`config.mk`:
```
export PLATFORM = ihp-sg13g2
export DESIGN_NAME = pdm_decimator
export DESIGN_NICKNAME = d
export VERILOG_FILES = /design/src/rtl/pdm_pkg.sv /design/src/rtl/pdm_window_acc.sv /design/src/rtl/pdm_decimator.sv
export SDC_FILE = /design/constraint.sdc
export NUM_CORES = 1
export LEC_CHECK = 0
export ABC_AREA = 1
export BUFFER_PORTS_ARGS = -buffer_cell sg13g2_buf_2
export CAP_MARGIN = 20
export CORE_ASPECT_RATIO = 0.8
export CORE_UTILIZATION = 35
export CTS_CLUSTER_SIZE = 7
export DETAILED_ROUTE_END_ITERATION = 7
export PLACE_DENSITY = 0.62
export SYNTH_ARGS = -nofsm -noshare
export SYNTH_HDL_FRONTEND = slang
export SYNTH_SLANG_ARGS = --single-unit
```
`constraint.sdc`:
```
create_clock -name clk -period 1.4 [get_ports clk]
set_clock_uncertainty 0.1 [all_clocks]
set_input_delay 0.07 -clock clk [delete_from_list [all_inputs] [get_ports clk]]
set_output_delay 0.07 -clock clk [all_outputs]
set_load 0.02 [all_outputs]
```
`src/rtl/pdm_pkg.sv`:
```
// Shared constants and arithmetic helpers for the PDM decimator.
// Used by pdm_window_acc and pdm_decimator (optional macro: PDM_DEC_DISCARD_FIRST_EN).
package pdm_pkg;

    localparam int unsigned PDM_WIN_LOG2_DEF = 6;
    localparam int unsigned PDM_OUT_W_DEF    = 5;

    // One extra bit so a full window of ones (2^win_log2) fits.
    function automatic int unsigned pdm_acc_width(input int unsigned win_log2);
        return win_log2 + 1;
    endfunction

    function automatic int unsigned pdm_sat_scale(input int unsigned count,
                                                  input int unsigned shift,
                                                  input int unsigned out_w);
        int unsigned scaled;
        int unsigned max_val;
        scaled  = count >> shift;
        max_val = (32'd1 << out_w) - 32'd1;
        return (scaled > max_val) ? max_val : scaled;
    endfunction

endpackage

```
`src/rtl/pdm_window_acc.sv`:
```
// Window counter and ones accumulator for the PDM decimator.
// Emits a one-cycle win_done with the final count (including the closing sample).
module pdm_window_acc
    import pdm_pkg::*;
#(
    parameter int unsigned WIN_LOG2 = PDM_WIN_LOG2_DEF
) (
    input  logic              clk,
    input  logic              reset,
    input  logic              pdm_in,
    input  logic              en,
    input  logic              sync,
    output logic              win_done,
    output logic [WIN_LOG2:0] count
);

    localparam int unsigned AW = pdm_acc_width(WIN_LOG2);

    logic [WIN_LOG2-1:0] cnt;
    logic [AW-1:0]       acc;
    logic                last;

    assign last     = (cnt == {WIN_LOG2{1'b1}});
    assign win_done = en && !sync && last;
    assign count    = acc + AW'(pdm_in);

    always_ff @(posedge clk or negedge reset) begin
        if (!reset) begin
            cnt <= '0;
            acc <= '0;
        end else if (sync) begin
            cnt <= '0;
            acc <= '0;
        end else if (en) begin
            if (last) begin
                // Next window starts on the following cycle with no gap.
                cnt <= '0;
                acc <= '0;
            end else begin
                cnt <= cnt + WIN_LOG2'(1);
                acc <= acc + AW'(pdm_in);
            end
        end
    end

endmodule

```
`src/rtl/pdm_decimator.sv`:
```
// PDM-to-PCM decimator: windowed ones count, saturating scale, valid/ready output register.
// Optional macro PDM_DEC_DISCARD_FIRST_EN drops the first window after reset or sync.
module pdm_decimator
    import pdm_pkg::*;
#(
    parameter int unsigned WIN_LOG2 = PDM_WIN_LOG2_DEF,
    parameter int unsigned OUT_W    = PDM_OUT_W_DEF
) (
    input  logic             clk,
    input  logic             reset,
    input  logic             pdm_in,
    input  logic             en,
    input  logic             sync,
    output logic [OUT_W-1:0] pcm_data,
    output logic             pcm_valid,
    input  logic             pcm_ready,
    output logic             overrun
);

    localparam int unsigned SHIFT = WIN_LOG2 - OUT_W;

    logic              win_done;
    logic [WIN_LOG2:0] win_count;
    logic [OUT_W-1:0]  result;
    logic              take;

    pdm_window_acc #(
        .WIN_LOG2(WIN_LOG2)
    ) u_window_acc (
        .clk     (clk),
        .reset   (reset),
        .pdm_in  (pdm_in),
        .en      (en),
        .sync    (sync),
        .win_done(win_done),
        .count   (win_count)
    );

    always_comb begin
        result = OUT_W'(pdm_sat_scale(32'(win_count), SHIFT, OUT_W));
    end

`ifdef PDM_DEC_DISCARD_FIRST_EN
    logic primed;

    always_ff @(posedge clk or negedge reset) begin
        if (!reset) begin
            primed <= 1'b0;
        end else if (sync) begin
            primed <= 1'b0;
        end else if (win_done) begin
            primed <= 1'b1;
        end
    end

    // The settling window neither loads nor counts toward overrun.
    assign take = win_done && primed;
`else
    assign take = win_done;
`endif

    always_ff @(posedge clk or negedge reset) begin
        if (!reset) begin
            pcm_data  <= '0;
            pcm_valid <= 1'b0;
            overrun   <= 1'b0;
        end else begin
            if (sync) begin
                overrun <= 1'b0;
            end
            if (take) begin
                if (!pcm_valid || pcm_ready) begin
                    pcm_data  <= result;
                    pcm_valid <= 1'b1;
                end else begin
                    overrun <= 1'b1;
                end
            end else if (pcm_valid && pcm_ready) begin
                pcm_valid <= 1'b0;
            end
        end
    end

endmodule

```
# Word level (Yosys, flattened, before mapping)
# Index checks and enable logic that the tools add are counted.
# word_totals
elab_cells	33
reg_bits	20
output_inout_bits	7
# classes
reduce_logical	10
n_mux	13
magnitude_cmp	1
n_eq_ne	2
n_addsub	2
# ops
cell	n
7-bit 2-to-1 mux	3
6-bit 2-to-1 mux	3
7-bit by 1-bit adder with 7-bit output	1
6-bit by 1-bit adder with 6-bit output (second input constant)	1
6-bit == test (second input constant)	1
6-bit by 5-bit > comparator with 1-bit output (second input constant)	1
1-bit 2-to-1 mux	6
5-bit 2-to-1 mux	1
2-bit AND reduction	2
2-bit nonzero test	2
1-bit logical AND	3
1-bit zero test	2
2-bit by 1-bit != test with 1-bit output (second input constant)	1
1-bit logical OR	1

# Longest topological paths before layout
# Gate-level depths: netlist of run 1.
# logic_depth
depth_word	5
mapped_depth	6

# Modules after synthesis
# From an unflattened synthesis of run 1, not the netlist that was laid out.
# unflattened
hier_cells	120
area_unflattened_um2	1823.5
# modules_own_cells
mod	area_each_um2	seq_area_each_um2	instances	cells_per_inst
pdm_window_acc	1237.4	636.9	1	84
pdm_decimator	586.1	342.9	1	36

# Worst setup path after synthesis of run 1
# OpenSTA, ideal clock, no wires.
# synth_path
path_kind	register to register
start	reg u_window_acc.acc[0]
end	reg pcm_data[4]
setup_slack_ps	383
required_time_ps	1176
arrival_time_ps	792
stages_incl_launch_ff	7
cell_sequence	dfrbpq_1 > nand2_1 > nor3_2 > nand4_1 > nand2b_1 > nand2_1 > a21oi_1
# synth_between
elab_chain_cells	3
# synth_rtl
item	line_no	text
start: declaration	pdm_window_acc.sv:20	logic [AW-1:0] acc;
start signal: assignment	pdm_window_acc.sv:41	acc <= acc + AW'(pdm_in);
7-bit by 1-bit adder with 7-bit output (*)	pdm_window_acc.sv:25	assign count = acc + AW'(pdm_in);
6-bit by 5-bit > comparator with 1-bit output	pdm_pkg.sv:20	return (scaled > max_val) ? max_val : scaled;
5-bit 2-to-1 mux (*)	pdm_pkg.sv:20	
end signal: assignment	pdm_decimator.sv:73	pcm_data <= result;
end: declaration	pdm_decimator.sv:14	output logic [OUT_W-1:0] pcm_data,
# Every way passes the cells marked *; elsewhere a longest branch is shown, timed or not.
# A chain may end at the register's enable or synchronous reset.

# Worst setup path in the final report of run 1
# Same ends and word-level chain as after synthesis.

==> metrics.txt, run 1 <==
status finished, final reports clean; # clock sinks 20; post-synthesis cell type count 16; first-pass GRT wire length 4932 um; drt first-iter violations 33; YS warnings 1; Metal4 Routed Length approximately 3 um; CP required 1.37 ns; Hold Crit Depth 3; initial antenna violation count 0; Mapped Area roughly 1700 sq um; WHS Endpoint pcm_valid; Final Hold Viols 0; WL final around 2800 um; fraction of layout cells with a size suffix above 1 a little under a fifth; Place WS ~0.20 ns; worst hold path type input pin to flop; crit-path leading delay family simple AND/OR/NAND/NOR gates; CP Cell Sequence nand2_1 -> nor3_2 -> nand4_1 -> nand2b_1 -> nand2_1 -> a21oi_1; cts bufs inserted 5; # rows 16; worst slew margin relative to its limit between 90 and 100%; Multi-input gate area roughly 700 sq um; Reg area between 900 and 1000 sq um; IO buf count 12; routability cong. 0.4538; Final Setup Violations 0; largest net degree at the start of global routing 9; Metal2 Use GR between 10 and 15%; crit path time final around 1.2 ns; Tightest Pin Transition roughly 0.24 ns; Critical Path AT 1.16 ns; # Taps 0; gr usage total approximately 4.2%; max-fanout violation count 0; Max Fclk between 800 and 900 MHz; routed vias/inst just under 6; Metal3 wire length between 1000 and 1500 um; r2r setup slk ~0.21 ns; Seq cells post-synth 20; Die Y 98.20 um; antenna diode count 0; Metal2 WL 1446 um; Final Max Slew Viols 0; gr busiest metal Metal2; core box area between 4000 and 5000 sq um; Antenna Nets Post-Route 0; largest fanout on the critical path 5; setup bufs post-CTS 0; CP most frequent cell nand2_1; Final Cycle Share between 80% and 90%; Reg2Reg Launch Point u_window_acc.acc[0]; drt wl/cell between 20 and 25 um; CTS Root Cell buf_4; GR Util Metal4 0%; RSZ-0062 raised after global routing no; Lkg Pwr between 150 and 200 nW; pwr dens 553.0 nW/um^2; clk slew on worst S/H paths roughly 0.04 ns; Worst-Skew Late Latency around 0.19 ns; Syn Area/Cell around 16 sq um; Slowest cell on crit path dfrbpq_1; Hold Path Origin pcm_ready; CP Buf/Inv Count 0; post-route design area 1999 sq um; Critical R2R Capture pcm_data[4]; Die W around 110 um; H-tree levels 2; Initial Utilization between 30 and 40%; register area share after synthesis a little under three fifths; number of global-route vias before repair 847; GRT overflow 0; vias post-DR 773; setup ws final 0.2070 ns; MaxCap Viol Count 0; maximum buffer depth of the clock tree 2; Area Growth Syn to Fin 14.43%; Max VDD drop about 0.0043 V; CP Launch Type flop; CP Capture Type flop; Metal3 Resource Use GR between 6 and 7%; critical path class flop to flop; fill count around 300; HPWL Detailed roughly 2200 um; DRC viols 0; I/O Pins 13; slowest cell delay on critical path ~0.21 ns; Die ar. about 11,000 sq um; Syn Nets 116; post-synthesis cell count 110; Final #Nets about 140; TNS Setup 0 ns; placed instance count 125; total power around 0.0011 W; CTS tree built; drt pass-1 iters 4; Post-Layout Cell Count around 130; placed cell area around 1900 sq um; R2R cell count 6
## metal layers
| layer | vias to the layer above | share of wire [%] |
|---|---|---|
| Metal1 | 423 | - |
| Metal2 | 348 | 51 |
| Metal3 | 2 | 49 |
| Metal4 | 0 | 0.11 |
| Metal5 | - | 0 |
## cells by family (layout without fill, tap and decap cells)
family / Yosys count / after routing / synth area share, %
AOI/OAI and AO/OA: 18 / 18 / 9.346
buffers and inverters: 13 / 36 / 4.361
and+or+nand+nor: 55 / 55 / 26.90
DFF: 20 / 20 / 56.07
xor gates and xnor gates: 4 / 4 / 3.323
## tightest hold or removal path, stage by stage
cell and delay [ns]:
buf_2 0.05, nand2b_1 0.09, nand2_1 0.06
## layout make-up
type / count / area share, %
Multi-Input combinational cell: 77 / 34.57
Sequential cell: 20 / 49.00
Clock buffer: 5 / 3.630
Timing Repair Buffer: 18 / 8.984
Inverter: 13 / 3.811
## sequential cells by signal (all words and copies together), names as in the netlist
| register | cells |
|---|---|
| overrun | 1 |
| u_window_acc.cnt | 6 |
| pcm_data | 5 |
| pcm_valid | 1 |
| u_window_acc.acc | 7 |
## cells in the final DEF (no fill, tap or decap), types with 4 or more instances in the layout
cell / netlist / routed
buf_2: 0 / 12
inv_1: 10 / 10
nand2_1: 13 / 13
nor2_1: 18 / 18
a21oi_1: 10 / 10
o21ai_1: 8 / 8
buf_4: 0 / 5
nor2b_1: 4 / 4
dfrbpq_1: 20 / 20
nand3_1: 8 / 8
## report_power, final
part | internal (W) | switching (W)
Clock | 0.000131 | 0.000124
Combinational | 0.0000224 | 0.0000317
Sequential | 0.000789 | 0.00000712
## synthesized netlist by cell type
master | count | area share, %
xnor2_1 | 3 | 2.5
nor2_1 | 18 | 7.5
nor2b_1 | 4 | 2.1
nand2_1 | 13 | 5.4
inv_2 | 3 | 1.2
inv_1 | 10 | 3.1
nor3_2 | 3 | 2.8
nand4_1 | 2 | 1.2
a21oi_1 | 10 | 5.2
xor2_1 | 1 | 0.83
nand3_1 | 8 | 4.2
nor3_1 | 3 | 1.6
dfrbpq_1 | 20 | 56
nand2_2 | 1 | 0.62
nand2b_1 | 3 | 1.6
o21ai_1 | 8 | 4.2
## stage by stage
step,utilization [%],hold slack (ns)
6_report,42.00,0.01287
5_1_grt,42.00,0.007405
4_1_cts,41.65,0.002833
3_5_place_dp,39.44,0.1532
3_3_place_gp,39.44,0.1534
2_1_floorplan,-,0.02872
## repair_timing
action                                 4_1_cts  5_1_grt
hold buffers                                 2        1
endpoints found under the hold margin        4        4
gates resized for setup                      0        0
## worst max path at each step
stage	startpoint	end	slack [ns]	cells past startpoint
6_report	u_window_acc.acc[0]	pcm_data[4]	0.21	6
5_1_grt	u_window_acc.acc[0]	pcm_data[3]	0.09	6
4_1_cts	u_window_acc.acc[0]	pcm_data[3]	0.19	6
3_5_place_dp	u_window_acc.acc[0]	pcm_data[3]	0.20	6
3_3_place_gp	u_window_acc.acc[0]	pcm_data[4]	0.25	6
2_1_floorplan	u_window_acc.acc[0]	pcm_data[4]	0.38	6
Note: power is estimated with default switching activity, not from simulation.
==> run 2: changes to the inputs <==
--- a/config.mk
+++ b/config.mk
@@ -6,13 +6,15 @@
 export NUM_CORES = 1
 export LEC_CHECK = 0
 export ABC_AREA = 1
+export ABC_CLOCK_PERIOD_IN_PS = 1400
 export BUFFER_PORTS_ARGS = -buffer_cell sg13g2_buf_2
 export CAP_MARGIN = 20
 export CORE_ASPECT_RATIO = 0.8
 export CORE_UTILIZATION = 35
 export CTS_CLUSTER_SIZE = 7
 export DETAILED_ROUTE_END_ITERATION = 7
-export PLACE_DENSITY = 0.62
+export PLACE_DENSITY = 0.61
 export SYNTH_ARGS = -nofsm -noshare
 export SYNTH_HDL_FRONTEND = slang
+export SYNTH_HIERARCHICAL = 1
 export SYNTH_SLANG_ARGS = --single-unit
==> run 2 against run 1 <==
Against the previous run: synthesized cell count increased by 9.1%; area after synthesis increased by 4.4%; total power is 4.2% higher; sequential share of layout area fell by 2.3 points; combinational power grew 37%; setup slack got worse by 0.058 ns; highest routed layer unchanged.
==> metrics.txt, run 2 <==
I/O Pins 13; core box area just under 5000 sq um; Initial Utilization 37.61%; Tightest Pin Transition between 0.2 and 0.25 ns; H-tree levels 2; WL final roughly 2700 um; drt wl/cell 18.63 um; fraction of layout cells with a size suffix above 1 between 20% and 30%; Final Setup Violations 0; crit path time final between 1 and 1.5 ns; HPWL Detailed 2174 um; Most flops, register u_window_acc/acc; Slowest cell on crit path dfrbpq_1; Critical Path AT 1.22 ns; total power approximately 0.0012 W; CTS Root Cell buf_4; Synth area leaders dfrbpq_1, nand2_1, inv_1, o21ai_1, nor2_1; Final Cycle Share between 80% and 90%; Final Max Slew Viols 0; synth cell count leaders nand2_1, dfrbpq_1, inv_1; antenna diode count 0; CP most frequent cell nand2_1; drt first-iter violations 21; CP Capture Type flop; commonest non-fill, non-tap cell in the layout nand2_1; routability cong. 0.4712; gr usage total under 10%; post-synth top area cell dfrbpq_1; Seq cells post-synth 20; Max Fclk about 800 MHz; worst hold path type input pin to flop; Die Y approximately 100 um; worst slew margin relative to its limit ~91%; CTS tree built; largest fanout on the critical path 5; GRT overflow 0; post-synthesis cell type count 19; most frequent cells in the layout nand2_1, dfrbpq_1, inv_1; Area Growth Syn to Fin 15.03%; Die ar. roughly 12,000 sq um; slowest cell delay on critical path ~0.22 ns; count leader, synth nand2_1; register area share after synthesis a little over half; YS warnings 4; placed cell area a little under 2000 sq um; Mapped Area around 1800 sq um; Lkg Pwr between 150 and 200 nW; first-pass GRT wire length roughly 4500 um; drt pass-1 iters 4; top-area cell type share of the netlist area between 50% and 60%; number of global-route vias before repair around 830; CP Launch Type flop; Syn Area/Cell approximately 15 sq um; vias post-DR ~800; top flop regs u_window_acc/acc: 7 flops, u_window_acc/cnt: 6 flops, pcm_data: 5 flops; TNS Setup 0 ns; post-synthesis cell count 120; routed vias/inst ~5.5; WHS between 0.005 and 0.006 ns; # Taps 0; # clock sinks 20; post-route design area around 2100 sq um; fill count 306; maximum buffer depth of the clock tree 2; Syn Nets 126; status finished, final reports clean; cts bufs inserted 5; Max VDD drop around 0.0034 V; Final #Nets between 150 and 200; Antenna Nets Post-Route 0; top_reg_cell synth dfrbpq_1; MaxCap Viol Count 0; DRC viols 0; largest net degree at the start of global routing 9; pwr dens 549.4 nW/um^2; Final Hold Viols 0; RSZ-0062 raised after global routing no; CP required ~1.4 ns; CP Cell Sequence nand2_1 -> nor2b_1 -> nand3_1 -> nor2_2 -> inv_1 -> nor2_2 -> inv_4 -> a21oi_2 -> nand2_1 -> nand2_1; Die W approximately 120 um; critical path class flop to flop; clk slew on worst S/H paths 0.04 ns; flip-flop count of the largest register after layout 7; Post-Route Utilization a little over two fifths; max-fanout violation count 0; initial antenna violation count 0; # rows 16; Worst-Skew Late Latency approximately 0.19 ns; IO buf count 12
-- run 2: cell count changes after synthesis, moves of 2 or more --
cell	change
inv_4	+2
nand2b_1	+3
a21oi_1	-6
inv_1	+7
inv_2	-3
nand2_2	+5
nor3_2	-2
nand2_1	+9
nor2_1	-7
-- run 2: worst paths after layout --
check / startpoint / endpoint / slack, ns / depth (start not counted)
max in group asynchronous: reset / pcm_data[3] / 0.56 / 3
worst max-delay path: u_window_acc/cnt[0] / pcm_data[4] / 0.15 / 10
worst min-delay path: pcm_ready / overrun / 0.006 / 4
min in group asynchronous: reset / u_window_acc/cnt[4] / 0.36 / 2
worst min register to register: pcm_data[4] / pcm_data[4] / 0.19 / 2
worst max register to register: u_window_acc/cnt[0] / pcm_data[4] / 0.15 / 10
-- run 2: metal layers --
| layer | track usage (%) | vias up | wire length [um] |
|---|---|---|---|
| Metal5 | 0 | - | 0 |
| Metal2 | 8.860 | 357 | 1361 |
| Metal3 | 6.419 | 2 | 1336 |
| Metal4 | 0 | 0 | 3 |
| Metal1 | - | 444 | - |
-- run 2: report_power, final --
group	switching [W]	internal [W]
Clock	0.000117	0.000131
Sequential	0.0000172	0.000812
Combinational	0.0000397	0.0000344
-- run 2: logic make-up after synthesis --
logic type / Yosys count / synth area share (%)
compound gates: 14 / 7.264
xor+xnor: 5 / 3.980
buf+inv: 19 / 6.269
flops: 20 / 53.73
simple gates: 62 / 28.76
-- run 2: critical path: cells and delay by family, from the launching register on --
| kind | cells | cell delay [ns] |
|---|---|---|
| flops | 1 | 0.22 |
| simple gates | 7 | 0.62 |
| buf+inv | 2 | 0.10 |
| compound gates | 1 | 0.10 |
-- run 2: area by class of cell --
cell class                      instances  area (sq um)  share of cell area (%)
Timing Repair Buffer                   20         194.1                   9.256
Multi-Input combinational cell         81         736.6                   35.12
Inverter                               19         114.3                   5.450
Sequential cell                        20         979.8                   46.71
Clock buffer                            5         72.58                   3.460
-- run 2: stage by stage --
stage / setup slack (ns) / instances
detailed placement: 0.07873 / 137
global route: 0.01538 / 145
floorplan: 0.2206 / 120
finish: 0.1489 / 145
CTS: 0.06905 / 145
global placement: 0.1443 / 137
-- run 2: what timing repair did --
item | in CTS | in global routing
resized for setup | 0 | 2
hold buffers | 3 | 0
hold endpoints to repair | 6 | 0
setup endpoints to repair | 0 | 5
setup buffers | 0 | 0
==> run 3: changes to the inputs <==
--- a/config.mk
+++ b/config.mk
@@ -8,12 +8,11 @@
 export ABC_AREA = 1
 export ABC_CLOCK_PERIOD_IN_PS = 1400
 export BUFFER_PORTS_ARGS = -buffer_cell sg13g2_buf_2
-export CAP_MARGIN = 20
+export CAP_MARGIN = 5
 export CORE_ASPECT_RATIO = 0.8
 export CORE_UTILIZATION = 35
 export CTS_CLUSTER_SIZE = 7
 export DETAILED_ROUTE_END_ITERATION = 7
-export PLACE_DENSITY = 0.61
 export SYNTH_ARGS = -nofsm -noshare
 export SYNTH_HDL_FRONTEND = slang
 export SYNTH_HIERARCHICAL = 1
==> run 3 against run 2 <==
Against the previous run: die area is the same; via count up 0.50%; setup slack lost 0.053 ns; sequential cell count stayed put; register-to-register slack got worse by 0.05 ns; wire length is 12% higher; sequential power is essentially flat; global-route usage increased by 0.54 points; hold slack improved by 0.011 ns; sequential share of layout area fell by 0.64 points; utilization increased by 0.60 points; largest power group unchanged.
==> metrics.txt, run 3 (synthesized netlist as in run 2, its figures left out) <==
MaxCap Viol Count 0; Tightest Pin Transition between 0.2 and 0.25 ns; Metal3 Resource Use GR under 10%; status finished, final reports clean; HPWL Detailed between 2000 and 2500 um; drt pass-1 iters 4; CTS tree built; flip-flop count of the largest register after layout 7; Area Growth Syn to Fin 16.62%; largest net degree at the start of global routing 9; number of global-route vias before repair about 880; Die Y 99.56 um; Metal2 Use GR a little over a tenth; WL final 3017 um; Final #Nets 157; Max VDD drop 0.004781 V; Slowest cell on crit path dfrbpq_1; antenna diode count 0; Most flops, register u_window_acc/acc; Final Setup Violations 0; Reg area about 980 sq um; DRC viols 0; Final Cycle Share ~93%; most frequent cells in the layout nand2_1, dfrbpq_1, inv_1; Final Max Slew Viols 0; Die W around 120 um; CP Buf/Inv Count 2; pwr dens about 550 nW/um^2; I/O Pins 13; critical path class flop to flop; # clock sinks 20; CP required between 1 and 1.5 ns; routed vias/inst between 5 and 6; Die ar. roughly 12,000 sq um; slowest cell delay on critical path 0.22 ns; top flop regs u_window_acc/acc: 7 flops, u_window_acc/cnt: 6 flops, pcm_data: 5 flops; cts bufs inserted 5; GR Util Metal4 0%; CP Launch Type flop; drt first-iter violations just under 60; crit-path leading delay family simple AND/OR/NAND/NOR gates; Critical Path AT approximately 1.3 ns; post-route design area 2126 sq um; CP Capture Type flop; gr usage total under 10%; gr busiest metal Metal2; commonest non-fill, non-tap cell in the layout nand2_1; drt wl/cell between 20 and 25 um; routability cong. around 0.46; Final Hold Viols 0; H-tree levels 2; largest fanout on the critical path 5; CTS Root Cell buf_4; Max Fclk about 770 MHz; clk slew on worst S/H paths 0.04 ns; CP most frequent cell nand2_1; GRT overflow 0; CP Cell Sequence nand3_1 -> nor3_2 -> buf_1 -> nand2_2 -> xor2_1 -> inv_1 -> nand2b_1 -> nand2_1 -> nand2_1; Worst-Skew Late Latency roughly 0.19 ns; core box area a little under 5000 sq um; Initial Utilization 37.61%; Multi-input gate area 736.6 sq um; fill count approximately 300; max-fanout violation count 0; Antenna Nets Post-Route 0; worst hold path type input pin to asynchronous set/reset pin; worst slew margin relative to its limit ~90%; fraction of layout cells with a size suffix above 1 ~20%; Lkg Pwr around 180 nW; crit path time final roughly 1.3 ns; vias post-DR ~810; first-pass GRT wire length ~5200 um; initial antenna violation count 0; # Taps 0; maximum buffer depth of the clock tree 2; placed cell area between 1500 and 2000 sq um; IO buf count 12; # rows 16; Post-Route Utilization 43.86%
run 3: repair_timing:
action | CTS | global route
hold buffers | 3 | 0
endpoints found under the setup margin | 0 | 6
resized for setup | 0 | 2
setup buffers | 0 | 4
hold endpoints to repair | 5 | 0
run 3: layout make-up:
class / instances / area share, %
clock buffers: 5 / 3.413
inverters: 19 / 5.375
multi-input cells: 81 / 34.64
flip-flops and latches: 20 / 46.08
repair buffers: 24 / 10.49
run 3: routing by layer:
layer / wire length (um) / vias to the layer above
Metal1: - / 449
Metal2: 1567 / 350
Metal3: 1432 / 8
Metal4: 18 / 0
Metal5: 0 / -
run 3: where the power goes:
| group | switching (W) | internal, W |
|---|---|---|
| Combinational | 0.0000412 | 0.0000344 |
| Clock | 0.000123 | 0.000131 |
| Sequential | 0.0000167 | 0.000812 |
| Total | 0.000181 | 0.000978 |
run 3: worst register-to-register path, stage by stage, from the launching register on:
cell and delay [ns]:
dfrbpq_1 0.22, nand3_1 0.15, nor3_2 0.20, buf_1 0.12, nand2_2 0.05, xor2_1 0.11, inv_1 0.05, nand2b_1 0.09
nand2_1 0.05, nand2_1 0.05
run 3: through the flow:
step                total power [W]  std cells  setup TNS, ns  hold slack (ns)  setup WS (ns)
floorplan                 0.0008784        120              0          0.02872         0.2206
global placement          0.0009043        137              0           0.1536         0.1458
detailed placement        0.0009078        137              0           0.1637        0.07910
CTS                        0.001166        145              0          0.01408        0.05565
global route               0.001205        149      -0.001889         0.008168      -0.001889
finish                     0.001159        149              0          0.01688        0.09563
run 3: worst paths after layout:
path / startpoint / to / slack [ns] / cells after the start
setup / recovery: u_window_acc/acc[0] / pcm_data[4] / 0.1 / 9
hold / removal: reset / pcm_data[1] / 0.02 / 1
setup reg to reg: u_window_acc/acc[0] / pcm_data[4] / 0.1 / 9
hold reg to reg: u_window_acc/cnt[2] / u_window_acc/cnt[2] / 0.19 / 2
max in group asynchronous: reset / u_window_acc/cnt[1] / 0.89 / 2
min in group clk: pdm_in / u_window_acc/acc[0] / 0.04 / 4
